--- src/rtl/pipeline_sequencer_pkg.sv ---
// pipeline_sequencer_pkg: shared types and constants for the pipeline stall/flush controller
package pipeline_sequencer_pkg;

    typedef logic [31:0] addr_t;
    typedef logic        bool_t;

    typedef enum logic [1:0] {
        RUN,
        MEM_WAIT,
        FLUSH
    } seq_state_t;

    // addi x0, x0, 0 -- what flushed IF/ID and bubbled ID/EX registers hold
    localparam logic [31:0] NOP_INSN = 32'h0000_0013;

    // wide enough for any MEM_TIMEOUT up to 255
    localparam int WAIT_W = 8;

endpackage

--- src/rtl/pipeline_sequencer_sat_counter.sv ---
// sat_counter: up-counter with synchronous clear that sticks at all-ones
//   clk, rst : clock, asynchronous active-high reset
//   en       : count this cycle
//   clr      : return to zero (wins over en)
//   count    : current value
module sat_counter #(
    parameter int WIDTH = 8
) (
    input  logic             clk,
    input  logic             rst,
    input  logic             en,
    input  logic             clr,
    output logic [WIDTH-1:0] count
);

    always_ff @(posedge clk or posedge rst) begin
        if (rst)
            count <= '0;
        else if (clr)
            count <= '0;
        else if (en && count != '1)
            count <= count + WIDTH'(1);
    end

endmodule

--- src/rtl/pipeline_sequencer.sv ---
// pipeline_sequencer: per-stage enable/flush/bubble control from hazard, branch and memory-wait events
//   clk, rst            : clock, asynchronous active-high reset
//   hazard_stall_in     : load-use stall request
//   branch_taken_in     : EX resolved a taken branch, target on branch_target_in
//   mem_req_in          : MEM stage holds a load/store
//   mem_ready_in        : data memory completes this cycle
//   pc_write_enable_out : PC update enable
//   if_id_enable_out    : IF/ID load enable
//   if_id_flush_out     : clear IF/ID to NOP
//   id_ex_bubble_out    : load NOP into ID/EX
//   pipe_freeze_out     : hold EX/MEM and MEM/WB
//   pc_redirect_out     : next PC comes from redirect_pc_out
//   mem_timeout_out     : sticky memory-wait timeout
//   stall_cycles_out    : saturating count of stalled/flushing cycles
module pipeline_sequencer
    import pipeline_sequencer_pkg::*;
#(
    parameter int FLUSH_DEPTH = 2,
    parameter int MEM_TIMEOUT = 15,
    parameter int PERF_WIDTH  = 16
) (
    input  logic                  clk,
    input  logic                  rst,
    input  logic                  hazard_stall_in,
    input  logic                  branch_taken_in,
    input  addr_t                 branch_target_in,
    input  logic                  mem_req_in,
    input  logic                  mem_ready_in,
    output logic                  pc_write_enable_out,
    output logic                  if_id_enable_out,
    output logic                  if_id_flush_out,
    output logic                  id_ex_bubble_out,
    output logic                  pipe_freeze_out,
    output logic                  pc_redirect_out,
    output addr_t                 redirect_pc_out,
    output logic                  mem_timeout_out,
    output logic [PERF_WIDTH-1:0] stall_cycles_out
);

    seq_state_t        state, state_n;
    logic [1:0]        flush_cnt, flush_n;
    logic              pend, pend_n;
    addr_t             pend_pc, pend_pc_n;
    logic [WAIT_W-1:0] wait_cnt;
    logic              wait_req;
    logic              timeout_hit;

    assign wait_req = mem_req_in && !mem_ready_in;

    // wait_cnt holds the wait cycles already elapsed, so +1 counts the current one
    assign timeout_hit = pipe_freeze_out && (int'(wait_cnt) + 1 >= MEM_TIMEOUT);

    // Outputs are gated by rst so an asynchronous reset shows reset values at once,
    // even while inputs are still active.
    always_comb begin
        state_n             = state;
        flush_n             = flush_cnt;
        pend_n              = pend;
        pend_pc_n           = pend_pc;
        pc_write_enable_out = 1'b1;
        if_id_enable_out    = 1'b1;
        if_id_flush_out     = 1'b0;
        id_ex_bubble_out    = 1'b0;
        pipe_freeze_out     = 1'b0;
        pc_redirect_out     = 1'b0;
        redirect_pc_out     = '0;
        if (!rst) begin
            unique case (state)
                RUN: begin
                    if (wait_req) begin
                        pipe_freeze_out     = 1'b1;
                        pc_write_enable_out = 1'b0;
                        if_id_enable_out    = 1'b0;
                        state_n             = MEM_WAIT;
                    end else if (branch_taken_in) begin
                        pc_redirect_out  = 1'b1;
                        redirect_pc_out  = branch_target_in;
                        if_id_flush_out  = 1'b1;
                        id_ex_bubble_out = 1'b1;
                        flush_n          = 2'(FLUSH_DEPTH - 1);
                        state_n          = FLUSH_DEPTH > 1 ? FLUSH : RUN;
                    end else if (hazard_stall_in) begin
                        pc_write_enable_out = 1'b0;
                        if_id_enable_out    = 1'b0;
                        id_ex_bubble_out    = 1'b1;
                    end
                end
                MEM_WAIT: begin
                    // only the oldest redirect seen while frozen is kept
                    if (branch_taken_in && !pend) begin
                        pend_n    = 1'b1;
                        pend_pc_n = branch_target_in;
                    end
                    if (!mem_ready_in) begin
                        pipe_freeze_out     = 1'b1;
                        pc_write_enable_out = 1'b0;
                        if_id_enable_out    = 1'b0;
                    end else begin
                        // a pending redirect restarts the full flush; otherwise resume any interrupted one
                        state_n = (pend_n || flush_cnt != 2'd0) ? FLUSH : RUN;
                        if (pend_n)
                            flush_n = 2'(FLUSH_DEPTH);
                    end
                end
                FLUSH: begin
                    if (wait_req) begin
                        pipe_freeze_out     = 1'b1;
                        pc_write_enable_out = 1'b0;
                        if_id_enable_out    = 1'b0;
                        state_n             = MEM_WAIT;
                    end else begin
                        if_id_flush_out  = 1'b1;
                        id_ex_bubble_out = 1'b1;
                        pc_redirect_out  = pend || branch_taken_in;
                        redirect_pc_out  = pend ? pend_pc : branch_taken_in ? branch_target_in : '0;
                        pend_n           = 1'b0;
                        flush_n          = (branch_taken_in && !pend) ? 2'(FLUSH_DEPTH - 1) : flush_cnt - 2'd1;
                        state_n          = flush_n == 2'd0 ? RUN : FLUSH;
                    end
                end
                default: state_n = RUN;
            endcase
        end
    end

    always_ff @(posedge clk or posedge rst) begin
        if (rst) begin
            state           <= RUN;
            flush_cnt       <= '0;
            pend            <= 1'b0;
            pend_pc         <= '0;
            mem_timeout_out <= 1'b0;
        end else begin
            state           <= state_n;
            flush_cnt       <= flush_n;
            pend            <= pend_n;
            pend_pc         <= pend_pc_n;
            mem_timeout_out <= mem_timeout_out | timeout_hit;
        end
    end

    sat_counter #(.WIDTH(WAIT_W)) u_wait (
        .clk   (clk),
        .rst   (rst),
        .en    (pipe_freeze_out),
        .clr   (!pipe_freeze_out),
        .count (wait_cnt)
    );

    sat_counter #(.WIDTH(PERF_WIDTH)) u_stall (
        .clk   (clk),
        .rst   (rst),
        .en    (!pc_write_enable_out || state == FLUSH),
        .clr   (1'b0),
        .count (stall_cycles_out)
    );

endmodule

--- config.mk ---
export PLATFORM = asap7
export DESIGN_NAME = pipeline_sequencer
export DESIGN_NICKNAME = d
export VERILOG_FILES = /design/src/rtl/pipeline_sequencer_pkg.sv /design/src/rtl/pipeline_sequencer_sat_counter.sv /design/src/rtl/pipeline_sequencer.sv
export SDC_FILE = /design/constraint.sdc
export NUM_CORES = 1
export LEC_CHECK = 0
export BUFFER_PORTS_ARGS = -buffer_cell BUFx2_ASAP7_75t_R
export CAP_MARGIN = 10
export CORE_MARGIN = 1.5
export CORE_UTILIZATION = 40
export CORNER = TC
export CTS_CLUSTER_DIAMETER = 30
export CTS_CLUSTER_SIZE = 25
export DETAILED_ROUTE_END_ITERATION = 12
export GPL_TIMING_DRIVEN = 0
export PLACE_DENSITY = 0.69
export SYNTH_ARGS = -nofsm -noshare
export SYNTH_HDL_FRONTEND = slang
export SYNTH_HIERARCHICAL = 1
export SYNTH_MINIMUM_KEEP_SIZE = 0
export SYNTH_SLANG_ARGS = --single-unit
--- constraint.sdc ---
# times in ps, capacitances in fF
create_clock -name clk -period 319 [get_ports clk]
set_input_delay 15.95 -clock clk [delete_from_list [all_inputs] [get_ports clk]]
set_output_delay 15.95 -clock clk [all_outputs]
set_load 0.5 [all_outputs]
--- asap7_excerpts/config.mk ---
# Some lines of asap7/config.mk
# A value set with ?= is a default, which the design's own settings replace.
export DONT_USE_CELLS          = *x1p*_ASAP7* *xp*_ASAP7*
export DONT_USE_CELLS          += SDF* ICG*
export PLACE_DENSITY ?= 0.60
export MIN_ROUTING_LAYER       ?= M2
export MIN_CLK_ROUTING_LAYER   ?= M4
export MAX_ROUTING_LAYER       ?= M7
--- asap7_excerpts/tech.lef ---
# Some lines of asap7/lef/asap7_tech_1x_201209.lef
LAYER M2
  TYPE ROUTING ;
  DIRECTION HORIZONTAL ;
  WIDTH 0.018 ;
  PITCH 0.045 0.036 ;
END M2
LAYER M3
  TYPE ROUTING ;
  DIRECTION VERTICAL ;
  PITCH 0.036 ;
  WIDTH 0.018 ;
END M3
LAYER M4
  TYPE ROUTING ;
  DIRECTION HORIZONTAL ;
  PITCH 0.048 ;
  WIDTH 0.024 ;
END M4
LAYER M5
  TYPE ROUTING ;
  DIRECTION VERTICAL ;
  PITCH 0.048 ;
  WIDTH 0.024 ;
END M5
LAYER M6
  TYPE ROUTING ;
  DIRECTION HORIZONTAL ;
  PITCH 0.064 ;
  WIDTH 0.032 ;
END M6
LAYER M7
  TYPE ROUTING ;
  DIRECTION VERTICAL ;
  PITCH 0.064 ;
  WIDTH 0.032 ;
  TYPE ROUTING ;
  DIRECTION VERTICAL ;
END M7
# Some lines of asap7/lef/asap7sc7p5t_28_R_1x_220121a.lef
SITE asap7sc7p5t
  CLASS CORE ;
  SIZE 0.054 BY 0.270 ;
END asap7sc7p5t
--- asap7_excerpts/setRC.tcl ---
# Some lines of asap7/setRC.tcl
# Resistance in kohm and capacitance in fF, per um of wire. Final timing uses extracted values instead.
set_layer_rc -layer M2 -resistance 4.62311E-02 -capacitance 1.84542E-01
set_layer_rc -layer M3 -resistance 3.63251E-02 -capacitance 1.53955E-01
set_layer_rc -layer M4 -resistance 2.03083E-02 -capacitance 1.89434E-01
set_layer_rc -layer M5 -resistance 1.93005E-02 -capacitance 1.71593E-01
set_layer_rc -layer M6 -resistance 1.18619E-02 -capacitance 1.76146E-01
set_layer_rc -layer M7 -resistance 1.25311E-02 -capacitance 1.47030E-01
set_wire_rc -signal -resistance 3.23151E-02 -capacitance 1.73323E-01
set_wire_rc -clock -resistance 5.13971E-02 -capacitance 1.44549E-01
--- asap7_excerpts/cells.lib ---
/* Parts of the Liberty data used for synthesis and timing (excerpt, values as in the source).
   Cells: for some kinds of gate, the type with the most total area after synthesis (run 1). Some
   cells of the worst setup path after layout (run 1) are included. Delay tables are given for some
   arcs of that path. Units and nominal conditions, the same in each file, are given once.
   Everything else is left out. */
/* asap7/lib/NLDM/asap7sc7p5t_AO_RVT_TT_nldm_211120.lib.gz */
library (asap7sc7p5t_AO_RVT_TT_nldm_211120) {
  delay_model : table_lookup;
  capacitive_load_unit (1,ff);
  leakage_power_unit : "1pW";
  time_unit : "1ps";
  voltage_unit : "1V";
  nom_temperature : 25;
  nom_voltage : 0.7;
  operating_conditions (PVT_0P7V_25C) {
    process : 1;
    temperature : 25;
    voltage : 0.7;
  }
  cell (AO32x1_ASAP7_75t_R) {
    area : 0.11664;
    leakage_power () {
      value : 118.948;
    }
    pin (Y) {
      direction : output;
      function : "(A1 * A2 * A3) + (B1 * B2)";
    }
    pin (A1) {
      direction : input;
      capacitance : 0.502399;
    }
    pin (A2) {
      direction : input;
      capacitance : 0.416872;
    }
    pin (A3) {
      direction : input;
      capacitance : 0.465327;
    }
    pin (B1) {
      direction : input;
      capacitance : 0.443051;
    }
    pin (B2) {
      direction : input;
      capacitance : 0.401133;
    }
  }
}
/* asap7/lib/NLDM/asap7sc7p5t_INVBUF_RVT_TT_nldm_220122.lib.gz */
library (asap7sc7p5t_INVBUF_RVT_TT_nldm_211120) {
  lu_table_template (delay_template_7x7_x1) {
    variable_1 : input_net_transition;
    variable_2 : total_output_net_capacitance;
  }
  cell (BUFx3_ASAP7_75t_R) {
    area : 0.08748;
    pin (Y) {
      direction : output;
      function : "A";
      timing () {
        related_pin : "A";
        timing_sense : positive_unate;
        timing_type : combinational;
        cell_fall (delay_template_7x7_x1) {
          index_1 ("5, 10, 20, 40, 80, 160, 320");
          index_2 ("1.44, 2.88, 5.76, 11.52, 23.04, 46.08, 92.16");
          values ( \
            "16.6395, 18.8667, 22.6254, 29.2754, 41.9648, 67.0208, 116.975", \
            "18.3329, 20.5664, 24.3236, 30.9962, 43.6936, 68.7655, 118.733", \
            "22.0225, 24.2364, 27.9728, 34.4761, 47.1618, 72.2073, 122.171", \
            "28.2286, 30.5576, 34.4179, 41.1153, 53.6814, 78.6843, 128.637", \
            "36.802, 39.3076, 43.3931, 50.3196, 63.009, 88.0221, 137.98", \
            "48.5232, 51.374, 55.7983, 62.9923, 75.8811, 100.929, 150.946", \
            "64.3952, 67.6884, 72.6856, 80.5673, 93.6845, 118.575, 168.232" \
          );
        }
      }
    }
    pin (A) {
      direction : input;
      capacitance : 0.62959;
    }
  }
}
/* asap7/lib/NLDM/asap7sc7p5t_OA_RVT_TT_nldm_211120.lib.gz */
library (asap7sc7p5t_OA_RVT_TT_nldm_211120) {
  cell (OA21x2_ASAP7_75t_R) {
    area : 0.10206;
    leakage_power () {
      value : 177.822;
    }
    pin (Y) {
      direction : output;
      function : "(A1 * B) + (A2 * B)";
    }
    pin (A1) {
      direction : input;
      capacitance : 0.554684;
    }
    pin (A2) {
      direction : input;
      capacitance : 0.584891;
    }
    pin (B) {
      direction : input;
      capacitance : 0.572654;
    }
  }
}
/* asap7/lib/NLDM/asap7sc7p5t_SEQ_RVT_TT_nldm_220123.lib */
library (asap7sc7p5t_SEQ_RVT_TT_nldm_220123) {
  lu_table_template (delay_template_7x7) {
    variable_1 : input_net_transition;
    variable_2 : total_output_net_capacitance;
  }
  cell (DFFASRHQNx1_ASAP7_75t_R) {
    area : 0.37908;
    leakage_power () {
      value : 288.555;
    }
    pin (QN) {
      direction : output;
      function : "IQN";
      timing () {
        related_pin : "CLK";
        timing_sense : non_unate;
        timing_type : rising_edge;
        cell_fall (delay_template_7x7) {
          index_1 ("5, 10, 20, 40, 80, 160, 320");
          index_2 ("0.72, 1.44, 2.88, 5.76, 11.52, 23.04, 46.08");
          values ( \
            "52.3163, 58.133, 67.2161, 80.6453, 102.26, 141.037, 216.121", \
            "54.0278, 59.8579, 68.9454, 82.3745, 103.994, 142.767, 217.848", \
            "57.3852, 63.2169, 72.3062, 85.7377, 107.359, 146.133, 221.215", \
            "63.0432, 68.8819, 77.9739, 91.4094, 113.046, 151.79, 226.828", \
            "71.2421, 77.1001, 86.1947, 99.6339, 121.274, 160.028, 235.072", \
            "82.509, 88.3227, 97.4044, 110.844, 132.466, 171.227, 246.26", \
            "97.6352, 103.419, 112.47, 125.896, 147.549, 186.348, 261.403" \
          );
        }
      }
    }
    pin (CLK) {
      direction : input;
      capacitance : 0.462899;
    }
    pin (D) {
      direction : input;
      capacitance : 0.561679;
    }
    pin (RESETN) {
      direction : input;
      capacitance : 0.73979;
    }
    pin (SETN) {
      direction : input;
      capacitance : 1.07945;
    }
    ff (IQN,IQNN) {
      clear : "!SETN";
      clocked_on : "CLK";
      next_state : "!D";
      preset : "!RESETN";
    }
  }
}
/* asap7/lib/NLDM/asap7sc7p5t_SIMPLE_RVT_TT_nldm_211120.lib.gz */
library (asap7sc7p5t_SIMPLE_RVT_TT_nldm_211120) {
  lu_table_template (delay_template_7x7_x1) {
    variable_1 : input_net_transition;
    variable_2 : total_output_net_capacitance;
  }
  cell (OR2x2_ASAP7_75t_R) {
    area : 0.08748;
    pin (Y) {
      direction : output;
      function : "(A) + (B)";
      timing () {
        related_pin : "B";
        timing_sense : positive_unate;
        timing_type : combinational;
        cell_fall (delay_template_7x7_x1) {
          index_1 ("5, 10, 20, 40, 80, 160, 320");
          index_2 ("1.44, 2.88, 5.76, 11.52, 23.04, 46.08, 92.16");
          values ( \
            "22.7402, 26.1801, 31.8515, 41.8772, 60.9155, 98.477, 173.418", \
            "24.0987, 27.5225, 33.2169, 43.2571, 62.3079, 99.8879, 174.817", \
            "27.3217, 30.7461, 36.4453, 46.491, 65.5452, 103.114, 178.033", \
            "33.2661, 36.7419, 42.4701, 52.54, 71.5134, 109.112, 184.046", \
            "41.655, 45.286, 51.1951, 61.4608, 80.6826, 118.15, 193.069", \
            "53.1033, 57.0376, 63.2255, 73.6393, 92.5639, 130.781, 205.428", \
            "68.0405, 72.4828, 79.3239, 90.0236, 109.318, 146.76, 221.716" \
          );
        }
      }
    }
    pin (A) {
      direction : input;
      capacitance : 0.506717;
    }
    pin (B) {
      direction : input;
      capacitance : 0.520764;
    }
  }
}
# Cells and area after synthesis (run 1), for the excerpt's cell types
# synth_cell_usage
cell_type	n	total_area_um2
DFFASRHQNx1	62	23.503
OA21x2	42	4.287
AO32x1	33	3.849
BUFx3	5	0.437
OR2x2	5	0.437
types not in the excerpt (31)	276	23.678
total	423	56.191

# Slew, load and delay along the final worst setup path (run 1)
# Loads are pin plus wire capacitance. Wire resistance can move a delay away from a plain table lookup.
# layout_path_start
path_type	register -> output
launch_clock_arrival_ps	60.8
# layout_arcs
cell_type	pins	edges	wire_delay_in_ps	input_transition_ps	fanout	load_fF	arc_delay_ps
DFFASRHQNx1	CLK->QN	rise->fall	0.0	19.9	1	1.27	61.8
BUFx6f	A->Y	fall->fall	0.1	26.0	3	5.64	24.8
OR2x2	B->Y	fall->fall	0.8	12.3	2	1.14	24.1
OA211x2	B->Y	fall->fall	0.1	10.4	5	5.65	46.8
BUFx6f	A->Y	fall->fall	0.7	30.4	10	6.61	26.5
AO32x1	B1->Y	fall->fall	0.7	14.1	1	0.91	31.6
AND2x2	B->Y	fall->fall	0.1	13.1	1	0.90	20.6
BUFx3	A->Y	fall->fall	0.1	13.4	1	0.85	18.7
# layout_capture
arrival_time_ps	318.4
required_ps	303.0
setup_slack_ps	-15.3

==> results of run 1 <==
registers in the layout, indices dropped and copies added, names as in the netlist:
name             count
flush_cnt            2
u_stall/count       16
pend_pc             32
u_wait/count         8
mem_timeout_out      1
state                2
pend                 1
critical path: cells and delay by family (launching register included):
kind	cells	cell delay, ps
flip-flops	1	62
AND/OR/NAND/NOR	2	45
buffers and inverters	3	70
AO/OA/AOI/OAI	2	78
stage by stage:
stage                     setup slack [ps]  hold slack, ps  power (mW)  TNS (ps)
after floorplan                      -8.84            11.5       0.631     -23.0
final                                -15.3            6.27       0.913      -422
after CTS                            -18.6            3.23       0.897      -473
after global placement               -26.2            37.0       0.685      -190
after detailed placement             -27.4            38.5       0.692      -223
after global routing                 -27.0            1.34       0.949      -822
layer usage:
layer  GRT usage  part of all wire  vias to the layer above
M4        0.0214             0.084                       59
M2         0.166              0.39                     2659
M7             0                 0                        -
M6             0                 0                        0
M5        0.0271             0.039                        0
M3         0.148              0.49                      289
M1             -                 -                     1863
cell usage after synthesis:
library cell	number	area, um^2
AOI21x1_ASAP7_75t_R	3	0.350
OR5x1_ASAP7_75t_R	6	0.700
OAI21x1_ASAP7_75t_R	10	1.17
BUFx12f_ASAP7_75t_R	3	0.787
NOR2x1_ASAP7_75t_R	3	0.262
AND3x2_ASAP7_75t_R	2	0.204
AND2x2_ASAP7_75t_R	40	3.50
OR2x2_ASAP7_75t_R	5	0.437
INVx3_ASAP7_75t_R	1	0.0729
OAI22x1_ASAP7_75t_R	1	0.146
AO221x1_ASAP7_75t_R	2	0.292
BUFx6f_ASAP7_75t_R	5	0.729
OA22x2_ASAP7_75t_R	1	0.146
INVx1_ASAP7_75t_R	71	3.11
NOR3x1_ASAP7_75t_R	2	0.321
XNOR2x1_ASAP7_75t_R	1	0.175
BUFx3_ASAP7_75t_R	5	0.437
OA21x2_ASAP7_75t_R	42	4.29
AND4x2_ASAP7_75t_R	1	0.117
BUFx4f_ASAP7_75t_R	1	0.117
AO21x1_ASAP7_75t_R	13	1.14
AOI211x1_ASAP7_75t_R	4	0.700
AO32x1_ASAP7_75t_R	33	3.85
AND4x1_ASAP7_75t_R	2	0.204
OR3x1_ASAP7_75t_R	14	1.22
BUFx2_ASAP7_75t_R	14	1.02
DFFASRHQNx1_ASAP7_75t_R	62	23.5
INVx2_ASAP7_75t_R	2	0.117
XNOR2x2_ASAP7_75t_R	3	0.481
TIEHIx1_ASAP7_75t_R	3	0.131
OR4x1_ASAP7_75t_R	5	0.510
NAND2x1_ASAP7_75t_R	40	3.50
AND3x1_ASAP7_75t_R	8	0.700
AOI221x1_ASAP7_75t_R	1	0.204
OA211x2_ASAP7_75t_R	13	1.52
TIELOx1_ASAP7_75t_R	1	0.0437
power by group:
part	total, mW	internal (mW)	switching [mW]
combinational	0.390	0.221	0.169
sequential	0.353	0.299	0.0535
clock	0.171	0.0932	0.0774
final timing paths:
check / startpoint / endpoint / slack [ps] / depth (start not counted)
setup / recovery: state[1] / redirect_pc_out[20] / -15 / 7
hold / removal: mem_req_in / state[0] / 6 / 3
setup reg to reg: state[1] / u_stall/count[11] / -14 / 12
hold reg to reg: u_wait/count[7] / u_wait/count[7] / 61 / 1
max in group asynchronous: rst / pend_pc[28] / 160 / 6
min in group asynchronous: rst / u_wait/count[1] / 11 / 5
layout make-up:
type,instances,area [um^2]
clock buffer,14,1.65
multi-input combinational,255,26.2
timing repair buffer,175,13.6
inverter,74,3.41
sequential,62,23.5
buffer,27,3.15
tie,65,2.84
fill,722,60.4
tap,86,2.51
cells by family after synthesis:
family / count (synthesis) / share of synthesized area
AO/OA/AOI/OAI: 123 / 0.245
XOR/XNOR: 4 / 0.0117
buffers and inverters: 102 / 0.114
flip-flops: 62 / 0.418
other: 4 / 0.00311
AND/OR/NAND/NOR: 128 / 0.208
what timing repair did:
action	CTS	global route
setup buffers	8	8
endpoints found under the hold margin	57	0
cloned	0	0
pin swaps	3	8
resized for setup	32	11
hold buffers	68	0
endpoints found under the setup margin	47	41
placed cells by master, fill, tap and decap left out, types with 2 or more instances in the layout:
cell type                  n
BUFx2_ASAP7_75t_R        142
INVx1_ASAP7_75t_R         70
DFFASRHQNx1_ASAP7_75t_R   62
TIEHIx1_ASAP7_75t_R       62
BUFx3_ASAP7_75t_R         48
OA21x2_ASAP7_75t_R        42
AND2x2_ASAP7_75t_R        40
NAND2x1_ASAP7_75t_R       39
AO32x1_ASAP7_75t_R        33
OR3x1_ASAP7_75t_R         14
OA211x2_ASAP7_75t_R       13
AO21x1_ASAP7_75t_R        11
BUFx6f_ASAP7_75t_R        10
OAI21x1_ASAP7_75t_R       10
BUFx4_ASAP7_75t_R          9
AND3x1_ASAP7_75t_R         8
OR5x1_ASAP7_75t_R          6
OR4x1_ASAP7_75t_R          5
OR2x2_ASAP7_75t_R          5
AOI211x1_ASAP7_75t_R       4
BUFx12f_ASAP7_75t_R        3
AOI21x1_ASAP7_75t_R        3
NOR2x1_ASAP7_75t_R         3
TIELOx1_ASAP7_75t_R        3
XNOR2x2_ASAP7_75t_R        3
INVx6_ASAP7_75t_R          2
INVx2_ASAP7_75t_R          2
AO221x1_ASAP7_75t_R        2
AND4x1_ASAP7_75t_R         2
BUFx10_ASAP7_75t_R         2
NOR3x1_ASAP7_75t_R         2
AO21x2_ASAP7_75t_R         2
AND3x2_ASAP7_75t_R         2
==> key figures, run 1 <==
Synth
  • Distinct cells, synth: 36
  • Post-Syn Instances: 423
  • Sequential cell area fraction in the yosys report: 0.418
  • Synth Cell Area: 56.2 um^2
  • Yosys Warn Count: 34
  • Synth Register Bits: 62
  • Synth Area per Inst: 0.133 um^2

Global route
  • GRT Resource Usage Total: 0.0742
  • Vias in the first global route: 4580
  • Wire length of the first global-routing pass: 2180 um
  • Maximum number of pins on one net before global-route repair: 48
  • Total overflow reported by the global router: 0

Critical path
  • List of cells traversed by the critical path: BUFx6f -> OR2x2 -> OA211x2 -> BUFx6f -> AO32x1 -> AND2x2 -> BUFx3
  • Max FO, Critical Path: 10
  • Sort of element at the start of the critical path: register
  • Critical Path Max Stage Delay: 62 ps
  • Critical Path End Type: output port
  • Crit Path Category: register to output port
  • Required @ worst endpoint: 303 ps
  • Most repeated library cell on the critical path: BUFx6f_ASAP7_75t_R
  • Critical path data arrival time: 318 ps
  • Cell with the largest stage delay on the worst path: DFFASRHQNx1_ASAP7_75t_R

Outcome
  • Outcome: complete, but fails checks
  • Violated checks: setup timing

Clock tree
  • CTS sink cnt: 62
  • Buffer type at the clock tree root: BUFx4_ASAP7_75t_R
  • H-tree levels: 3
  • TritonCTS buffer count: 9
  • CTS tree: done
  • Number of buffers on the longest clock path: 2
  • Clock-pin transition on the worst setup and hold timing paths: 20 ps
  • Clock latency of the later-clocked register in the worst-skew pair: 61 ps

Timing
  • Final-report setup violation count: 38
  • Post-route setup slack: -15.3 ps
  • Number of pins with negative max-slew slack in the final report: 0
  • Final clock period utilization by the worst path: 1.05
  • Slew at the pin closest to its max-slew limit: 199 ps
  • Setup repair after global routing missed its margin: true
  • Post-route minimum period: 334 ps
  • Maximum operating frequency: 2990 MHz
  • Max-Slew Margin vs Limit: 0.379
  • Final Hold Viols: 0
  • Clock skew: 3.38 ps

Routing
  • Residual antenna-violating net count after detailed routing: 0
  • Iteration-0 DRC count of the detailed router: 121
  • Overall routed net length: 1370 um
  • Via-per-instance ratio: 6.42
  • Detailed-routed wire length on M4: 116 um
  • M2 WL: 535 um
  • DR WL/cell: 1.81 um
  • Via count: 4870
  • Detailed-route DRC error count: 0
  • Pre-Repair DR Iteration Count: 4
  • Routed length on M3: 667 um

Placed design
  • Port-buffer cells: 91
  • DPL Wire Length: 970 um
  • Post-placement cell area: 68.1 um^2
  • GP Congestion: 0.528
  • Cell count after placement: 661

Layout
  • Area growth, synth to finish: 36.8%
  • Final design utilization: 0.560
  • Final #Nets: 707
  • Final cell count without fillers: 758
  • Number of inserted diodes: 0
  • Final std cell area, no fill: 76.9 um^2
  • Fraction of final layout cells sized beyond drive strength 1: 0.491

Die
  • Initial Util: 0.409
  • Area of the placeable core: 137 um^2
  • Die Span X: 14.9 um
  • Number of primary I/O pins: 93
  • Placement row count: 43
  • Die H: 14.9 um
  • Area enclosed by the die boundary: 221 um^2

Power and ir drop
  • Leak: 64.1 nW
  • P per Cell Area: 11900 nW/um^2
  • Maximum ir drop on the vdd rail: 3920 uV

Hold path
  • Worst hold path class: primary input to register

Run
  • Max-Cap Viols: 0
Note: power is estimated with default switching activity, not from simulation.
==> run 2: changes to the inputs <==
- CORE_UTILIZATION: 40 -> 51
- PLACE_DENSITY: 0.69 -> 0.83
==> run 2 against run 1 <==
  * The run still ends with setup timing unresolved
  * Flip-flop and latch count is the same
  * First-iteration DRC count shrank 12%
  * Die area shrank 17%
  * Via count grew 2.3%
  * Sequential share of layout area grew 0.13 points
  * Register-to-register slack gained 4 ps
  * Largest cell class unchanged
==> key figures, run 2 (synthesis results as in run 1) <==
Timing
  • Worst-case hold slack: 5.38 ps
  • Post-route setup slack: -23.7 ps
  • Setup repair after global routing missed its margin: true
  • Number of pins with negative max-slew slack in the final report: 0
  • Final Hold Viols: 0
  • Clock skew: 5.67 ps
  • Final clock period utilization by the worst path: 1.07
  • Max-Slew Margin vs Limit: 0.374
  • Slew at the pin closest to its max-slew limit: 200 ps
  • Maximum operating frequency: 2920 MHz
  • Post-route minimum period: 343 ps
  • Final-report setup violation count: 37

Critical path
  • R2R cell count: 11
  • List of cells traversed by the critical path: BUFx6f -> OR2x2 -> OA211x2 -> BUFx6f -> AO32x1 -> AND2x2 -> BUFx3
  • Total buffers and inverters traversed by the critical path: 3
  • Required @ worst endpoint: 303 ps
  • Cell with the largest stage delay on the worst path: DFFASRHQNx1_ASAP7_75t_R
  • Crit Path Category: register to output port
  • Launch point of the critical path: state[1]
  • Critical Path Max Stage Delay: 67 ps
  • Launching point of the worst reg2reg path: state[1]
  • Critical R2R Capture: u_stall/count[11]
  • Worst setup path end: redirect_pc_out[17]
  • Internal reg-to-reg setup slack: -10 ps
  • Crit. path cell count: 7
  • Critical path data arrival time: 327 ps
  • Critical Path End Type: output port
  • Kind of cell adding the most delay to the critical path: compound AO/OA/AOI/OAI gates
  • Sort of element at the start of the critical path: register
  • Max FO, Critical Path: 10
  • Most repeated library cell on the critical path: BUFx6f_ASAP7_75t_R

Outcome
  • Outcome: complete, but fails checks
  • Violated checks: setup timing

Routing
  • Overall routed net length: 1340 um
  • Via-per-instance ratio: 6.62
  • DR WL/cell: 1.79 um
  • Detailed-route DRC error count: 0
  • Pre-Repair DR Iteration Count: 3
  • Via count: 4981
  • Residual antenna-violating net count after detailed routing: 0
  • Iteration-0 DRC count of the detailed router: 107

Power and ir drop
  • Sequential cell fraction of total power: 0.390
  • Maximum ir drop on the vdd rail: 6000 uV
  • Sw power: 0.304 mW
  • Leak: 63.8 nW
  • Internal power: 0.597 mW
  • Switching share of total power: 0.337
  • Combinational Power Share: 0.417
  • P per Cell Area: 11800 nW/um^2
  • Clock group share of total power: 0.192

Clock tree
  • H-tree levels: 3
  • Buffer type at the clock tree root: BUFx2_ASAP7_75t_R
  • Clock latency of the later-clocked register in the worst-skew pair: 63 ps
  • CTS tree: done
  • CTS sink cnt: 62
  • Number of buffers on the longest clock path: 2
  • TritonCTS buffer count: 9
  • Clock-pin transition on the worst setup and hold timing paths: 32 ps

Placed design
  • DPL Wire Length: 922 um
  • GP Congestion: 0.525
  • Port-buffer cells: 91
  • Pre-CTS setup slack: -27.5 ps

Global route
  • Wire length of the first global-routing pass: 2150 um
  • GRT Resource Usage Total: 0.0896
  • Vias in the first global route: 4548
  • Total overflow reported by the global router: 0
  • Maximum number of pins on one net before global-route repair: 48

Layout
  • Regs by FF count: pend_pc: 32 flops, u_stall/count: 16 flops, u_wait/count: 8 flops
  • Number of inserted diodes: 0
  • Most common library cell in the layout ignoring fill and taps: BUFx2_ASAP7_75t_R
  • Commonest non-fill, non-tap cells in the layout: BUFx2_ASAP7_75t_R, INVx1_ASAP7_75t_R, DFFASRHQNx1_ASAP7_75t_R, TIEHIx1_ASAP7_75t_R, BUFx3_ASAP7_75t_R
  • Fraction of final layout cells sized beyond drive strength 1: 0.494
  • Final #Nets: 709
  • Register with the most flip-flops: pend_pc
  • Area growth, synth to finish: 36.3%
  • Max FFs per register: 32

Die
  • Number of primary I/O pins: 93
  • Placement row count: 38
  • Area of the placeable core: 107 um^2
  • Initial Util: 0.523
  • Die H: 13.5 um
  • Area enclosed by the die boundary: 182 um^2
  • Die Span X: 13.5 um

Run
  • Max-Cap Viols: 0

Hold path
  • Worst hold path class: primary input to asynchronous set/reset pin
[run 2: changes by cell type in the layout (fill, tap and decap cells not counted), sizes merged]
cell	before	now
BUF	216	219
INV	74	75
[run 2: how the worst min path moves through the flow]
stage               depth (start not counted)  slack (ps)               to                 start
floorplan                                   1          12  u_wait/count[0]                   rst
global placement                            2          35  u_wait/count[2]                   rst
detailed placement                          2          36  u_wait/count[2]                   rst
CTS                                         4           4      pend_pc[14]  branch_target_in[14]
global route                                4         0.3       pend_pc[9]   branch_target_in[9]
finish                                      5           5  u_wait/count[1]                   rst
[run 2: timing repair]
item / in CTS / in global routing
hold buffers: 69 / 4
pin swaps: 5 / 1
endpoints found under the setup margin: 49 / 46
resized for setup: 33 / 3
setup buffers: 9 / 4
hold endpoints to repair: 58 / 4
[run 2: area by class of cell]
type	count	area, um^2
plain buffers	27	3.08
clock buffers	15	1.66
clock inverters	1	0.0875
fillers	530	30.9
inverters	74	3.35
multi-input cells	255	26.2
flip-flops and latches	62	23.5
well taps	76	2.22
tie cells	65	2.84
repair buffers	177	13.6
[run 2: power groups by stage]
| stage | sequential (mW) | clock [mW] | combinational (mW) |
|---|---|---|---|
| 6_report | 0.352 | 0.173 | 0.376 |
| 5_1_grt | 0.356 | 0.182 | 0.392 |
| 4_1_cts | 0.352 | 0.174 | 0.366 |
| 3_5_place_dp | 0.358 | 0 | 0.331 |
| 3_3_place_gp | 0.356 | 0 | 0.326 |
| 2_1_floorplan | 0.353 | 0 | 0.279 |
[run 2: tightest hold or removal path: stages]
cell and delay, ps:
BUFx2_ASAP7_75t_R 15, BUFx2_ASAP7_75t_R 18, BUFx2_ASAP7_75t_R 19, INVx1_ASAP7_75t_R 7, BUFx2_ASAP7_75t_R 28
[run 2: stage by stage]
stage | power [mW] | cell area, um^2 | TNS [ps] | util | std cells
4_1_cts | 0.891 | 75.8 | -646 | 0.706 | 744
3_5_place_dp | 0.689 | 67.8 | -202 | 0.631 | 651
3_3_place_gp | 0.682 | 67.8 | -169 | 0.631 | 651
6_report | 0.901 | 76.6 | -669 | 0.712 | 752
2_1_floorplan | 0.631 | 58.9 | -23.0 | - | 484
5_1_grt | 0.931 | 76.6 | -1086 | 0.712 | 752
[run 2: layer usage]
layer  track usage  wire [um]  vias to the layer above
M7               0          0                        -
M6               0          0                        0
M5          0.0335         58                        0
M4          0.0236        134                       66
M3           0.183        664                      361
M2           0.197        487                     2685
M1               -          -                     1869
==> run 3: changes to the inputs <==
- CORE_UTILIZATION: 51 -> 50
- SYNTH_HIERARCHICAL: 1 -> not set
- SYNTH_MINIMUM_KEEP_SIZE: 0 -> not set
==> run 3 against run 2 <==
  * The flow now finishes without violations
  * Final cell count is 9.2% lower
  * Area after synthesis is 9.4% lower
  * Clock skew is 0.85 ps higher
  * Wire length is 8.9% lower
  * Synthesized cell count is 15% lower
  * Global-route usage is 0.22 points lower
  * Via count is 14% lower
  * Utilization is 1.1 points higher
  * Largest cell class is now sequential cells
  * Highest routed layer unchanged
==> key figures, run 3 <==
Outcome
  • Outcome: finished, final reports clean

Synth
  • Adder and majority gate portion of the synthesized area: 0
  • Xor/xnor cell area share of the yosys netlist: 0.0593
  • Yosys Warn Count: 1
  • Commonest cells in the synthesized netlist: INVx1_ASAP7_75t_R, DFFASRHQNx1_ASAP7_75t_R, OA21x2_ASAP7_75t_R
  • Post-Syn Instances: 358
  • Main combinational cell family by area after synthesis: compound AO/OA/AOI/OAI gates
  • Most common cell in the netlist: INVx1_ASAP7_75t_R
  • Sequential cell area fraction in the yosys report: 0.462
  • Synth Cell Area: 50.9 um^2
  • Area share of the leading cell type in the synthesized netlist: 0.462
  • Synth Area per Inst: 0.142 um^2
  • Simple-Gate Fraction of Synth Area: 0.177
  • Compound-Gate Fraction of Synth Area: 0.211
  • Synth Register Bits: 62
  • Synth async-reset ratio: 1.00
  • Area contributors post-synth: DFFASRHQNx1_ASAP7_75t_R, AO22x1_ASAP7_75t_R, OA21x2_ASAP7_75t_R, NAND2x1_ASAP7_75t_R, INVx1_ASAP7_75t_R
  • Distinct cells, synth: 32
  • Area leader, netlist: DFFASRHQNx1_ASAP7_75t_R
  • Most used flip-flop cell after synthesis: DFFASRHQNx1_ASAP7_75t_R

Layout
  • Most common library cell in the layout ignoring fill and taps: BUFx2_ASAP7_75t_R
  • Final std cell area, no fill: 70.6 um^2
  • Regs by FF count: pend_pc: 32 flops, u_stall.count: 16 flops, u_wait.count: 8 flops
  • Fraction of final layout cells sized beyond drive strength 1: 0.475
  • Max FFs per register: 32
  • Commonest non-fill, non-tap cells in the layout: BUFx2_ASAP7_75t_R, DFFASRHQNx1_ASAP7_75t_R, TIEHIx1_ASAP7_75t_R
  • Area growth, synth to finish: 38.7%
  • Register with the most flip-flops: pend_pc
  • Final #Nets: 644
  • Number of inserted diodes: 0

Global route
  • Global routing usage on M3: 0.182
  • Maximum number of pins on one net before global-route repair: 63
  • GRT Resource Usage Total: 0.0874
  • Most Crowded Layer GR: M2
  • Vias in the first global route: 4065
  • Wire length of the first global-routing pass: 1940 um
  • Global Route M4 Usage: 0.0264
  • Routing usage on M2: 0.192
  • Total overflow reported by the global router: 0

Timing
  • Max-Slew Margin vs Limit: 0.694
  • Final clock period utilization by the worst path: 0.986
  • Maximum operating frequency: 3180 MHz
  • Number of pins with negative max-slew slack in the final report: 0
  • Setup repair after global routing missed its margin: true
  • Post-route minimum period: 315 ps
  • Clock skew: 6.52 ps
  • Final Hold Viols: 0
  • Slew at the pin closest to its max-slew limit: 98.0 ps
  • Final-report setup violation count: 0
  • Setup total negative slack: 0 ps
  • Worst-case hold slack: 4.92 ps

Power and ir drop
  • Sw power: 0.361 mW
  • Internal power: 0.689 mW
  • Maximum ir drop on the vdd rail: 6130 uV
  • Leak: 54.1 nW
  • Clock group share of total power: 0.165
  • Combinational Power Share: 0.439
  • P per Cell Area: 14900 nW/um^2
  • Sequential cell fraction of total power: 0.397
  • Total Power Consumption: 1.05 mW
  • Switching share of total power: 0.343

Die
  • Initial Util: 0.521
  • Die Span X: 13.1 um
  • Placement row count: 36
  • Number of primary I/O pins: 93
  • Area of the placeable core: 97.6 um^2
  • Die H: 13.1 um
  • Area enclosed by the die boundary: 171 um^2

Critical path
  • Sort of element at the start of the critical path: register
  • Launching point of the worst reg2reg path: u_stall.count[2]
  • Crit Path Category: register to output port
  • List of cells traversed by the critical path: AND3x2 -> OA211x2 -> BUFx3 -> AO22x1 -> BUFx2
  • Cell with the largest stage delay on the worst path: DFFASRHQNx1_ASAP7_75t_R
  • Critical Path End Type: output port
  • Critical Path Max Stage Delay: 76 ps
  • R2R cell count: 5
  • Internal reg-to-reg setup slack: 8 ps
  • Required @ worst endpoint: 303 ps
  • Critical path data arrival time: 299 ps
  • Critical R2R Capture: u_stall.count[11]
  • Max FO, Critical Path: 10

Routing
  • Detailed-route DRC error count: 0
  • Overall routed net length: 1220 um
  • Routed length on M3: 636 um
  • Residual antenna-violating net count after detailed routing: 0
  • DR WL/cell: 1.79 um
  • M2 WL: 421 um
  • Via-per-instance ratio: 6.26
  • Pre-Repair DR Iteration Count: 4
  • Via count: 4276
  • Iteration-0 DRC count of the detailed router: 90
  • Detailed-routed wire length on M4: 107 um

Clock tree
  • Buffer type at the clock tree root: BUFx2_ASAP7_75t_R
  • Number of buffers on the longest clock path: 2
  • TritonCTS buffer count: 9
  • H-tree levels: 3
  • CTS sink cnt: 62
  • CTS tree: done
  • Clock-pin transition on the worst setup and hold timing paths: 35 ps
  • Clock latency of the later-clocked register in the worst-skew pair: 63 ps

Placed design
  • Post-placement cell area: 62.3 um^2
  • DPL Wire Length: 800 um
  • GP Congestion: 0.527
  • Port-buffer cells: 91

Hold path
  • Worst hold path class: primary input to register
  • Hold-critical path endpoint: pend_pc[19]
  • Cell depth of the worst min-delay path: 4
  • Startpoint of the tightest hold check path: branch_target_in[19]

Run
  • Max-Cap Viols: 0
[run 3: cell types whose count changed in the layout (fill, tap and decap cells not counted), moves of 6 or more]
cell / delta
BUFx3_ASAP7_75t_R: -31
BUFx2_ASAP7_75t_R: +30
INVx1_ASAP7_75t_R: -9
XNOR2x1_ASAP7_75t_R: +8
AO22x1_ASAP7_75t_R: +32
OAI21x1_ASAP7_75t_R: -6
AO32x1_ASAP7_75t_R: -33
OA211x2_ASAP7_75t_R: -7
OR3x1_ASAP7_75t_R: -8
AND2x2_ASAP7_75t_R: -34
NOR2x1_ASAP7_75t_R: +8
[run 3: cell families (layout without fill, tap and decap cells)]
family / after synthesis / after routing
other: 1 / 62
flip-flops: 62 / 62
XOR/XNOR: 18 / 18
AND/OR/NAND/NOR: 97 / 97
AO/OA/AOI/OAI: 95 / 95
buffers and inverters: 85 / 277
[run 3: how the worst max path moves through the flow]
stage	start	endpoint	slack (ps)
floorplan	rst	u_stall.count[7]	9
global placement	rst	u_stall.count[7]	-25
detailed placement	rst	u_stall.count[7]	-26
CTS	state[0]	redirect_pc_out[30]	-1
global route	state[0]	redirect_pc_out[13]	-11
finish	state[0]	redirect_pc_out[13]	4
[run 3: timing repair]
| action | CTS | global route |
|---|---|---|
| setup endpoints to repair | 32 | 37 |
| hold buffers | 71 | 9 |
| pin swaps | 0 | 1 |
| setup buffers | 1 | 4 |
| hold endpoints to repair | 97 | 9 |
[run 3: per-layer routing]
metal  vias up  part of all wire
M1        1621                 -
M2        2321              0.34
M3         271              0.52
M4          63             0.087
M5           0             0.046
M6           0                 0
M7           -                 0
[run 3: power by group through the flow]
stage / Clock, mW / Sequential [mW] / Combinational [mW]
3_3_place_gp: 0 / 0.426 / 0.409
5_1_grt: 0.183 / 0.422 / 0.487
6_report: 0.173 / 0.417 / 0.460
2_1_floorplan: 0 / 0.418 / 0.307
3_5_place_dp: 0 / 0.428 / 0.416
4_1_cts: 0.175 / 0.420 / 0.439
[run 3: stage by stage]
stage,setup WS [ps],utilization,cells
6_report,4.45,0.723,683
5_1_grt,-10.8,0.723,683
4_1_cts,-1.27,0.711,670
3_5_place_dp,-26.3,0.638,582
3_3_place_gp,-24.5,0.638,582
2_1_floorplan,9.40,-,419
[run 3: worst max-delay path, delay by kind of cell, from the launching register on]
kind                   cells  cell delay (ps)
and+or+nand+nor            1               31
buffers and inverters      2               49
DFF                        1               76
AOI/OAI and AO/OA          2               78
[run 3: final cells by class]
type	instances	area, um^2
fillers	485	27.0
flip-flops and latches	62	23.5
multi-input cells	210	22.8
repair buffers	176	13.0
inverters	65	2.95
tie cells	62	2.71
well taps	72	2.10
plain buffers	20	1.78
clock buffers	13	1.47
clock inverters	3	0.248
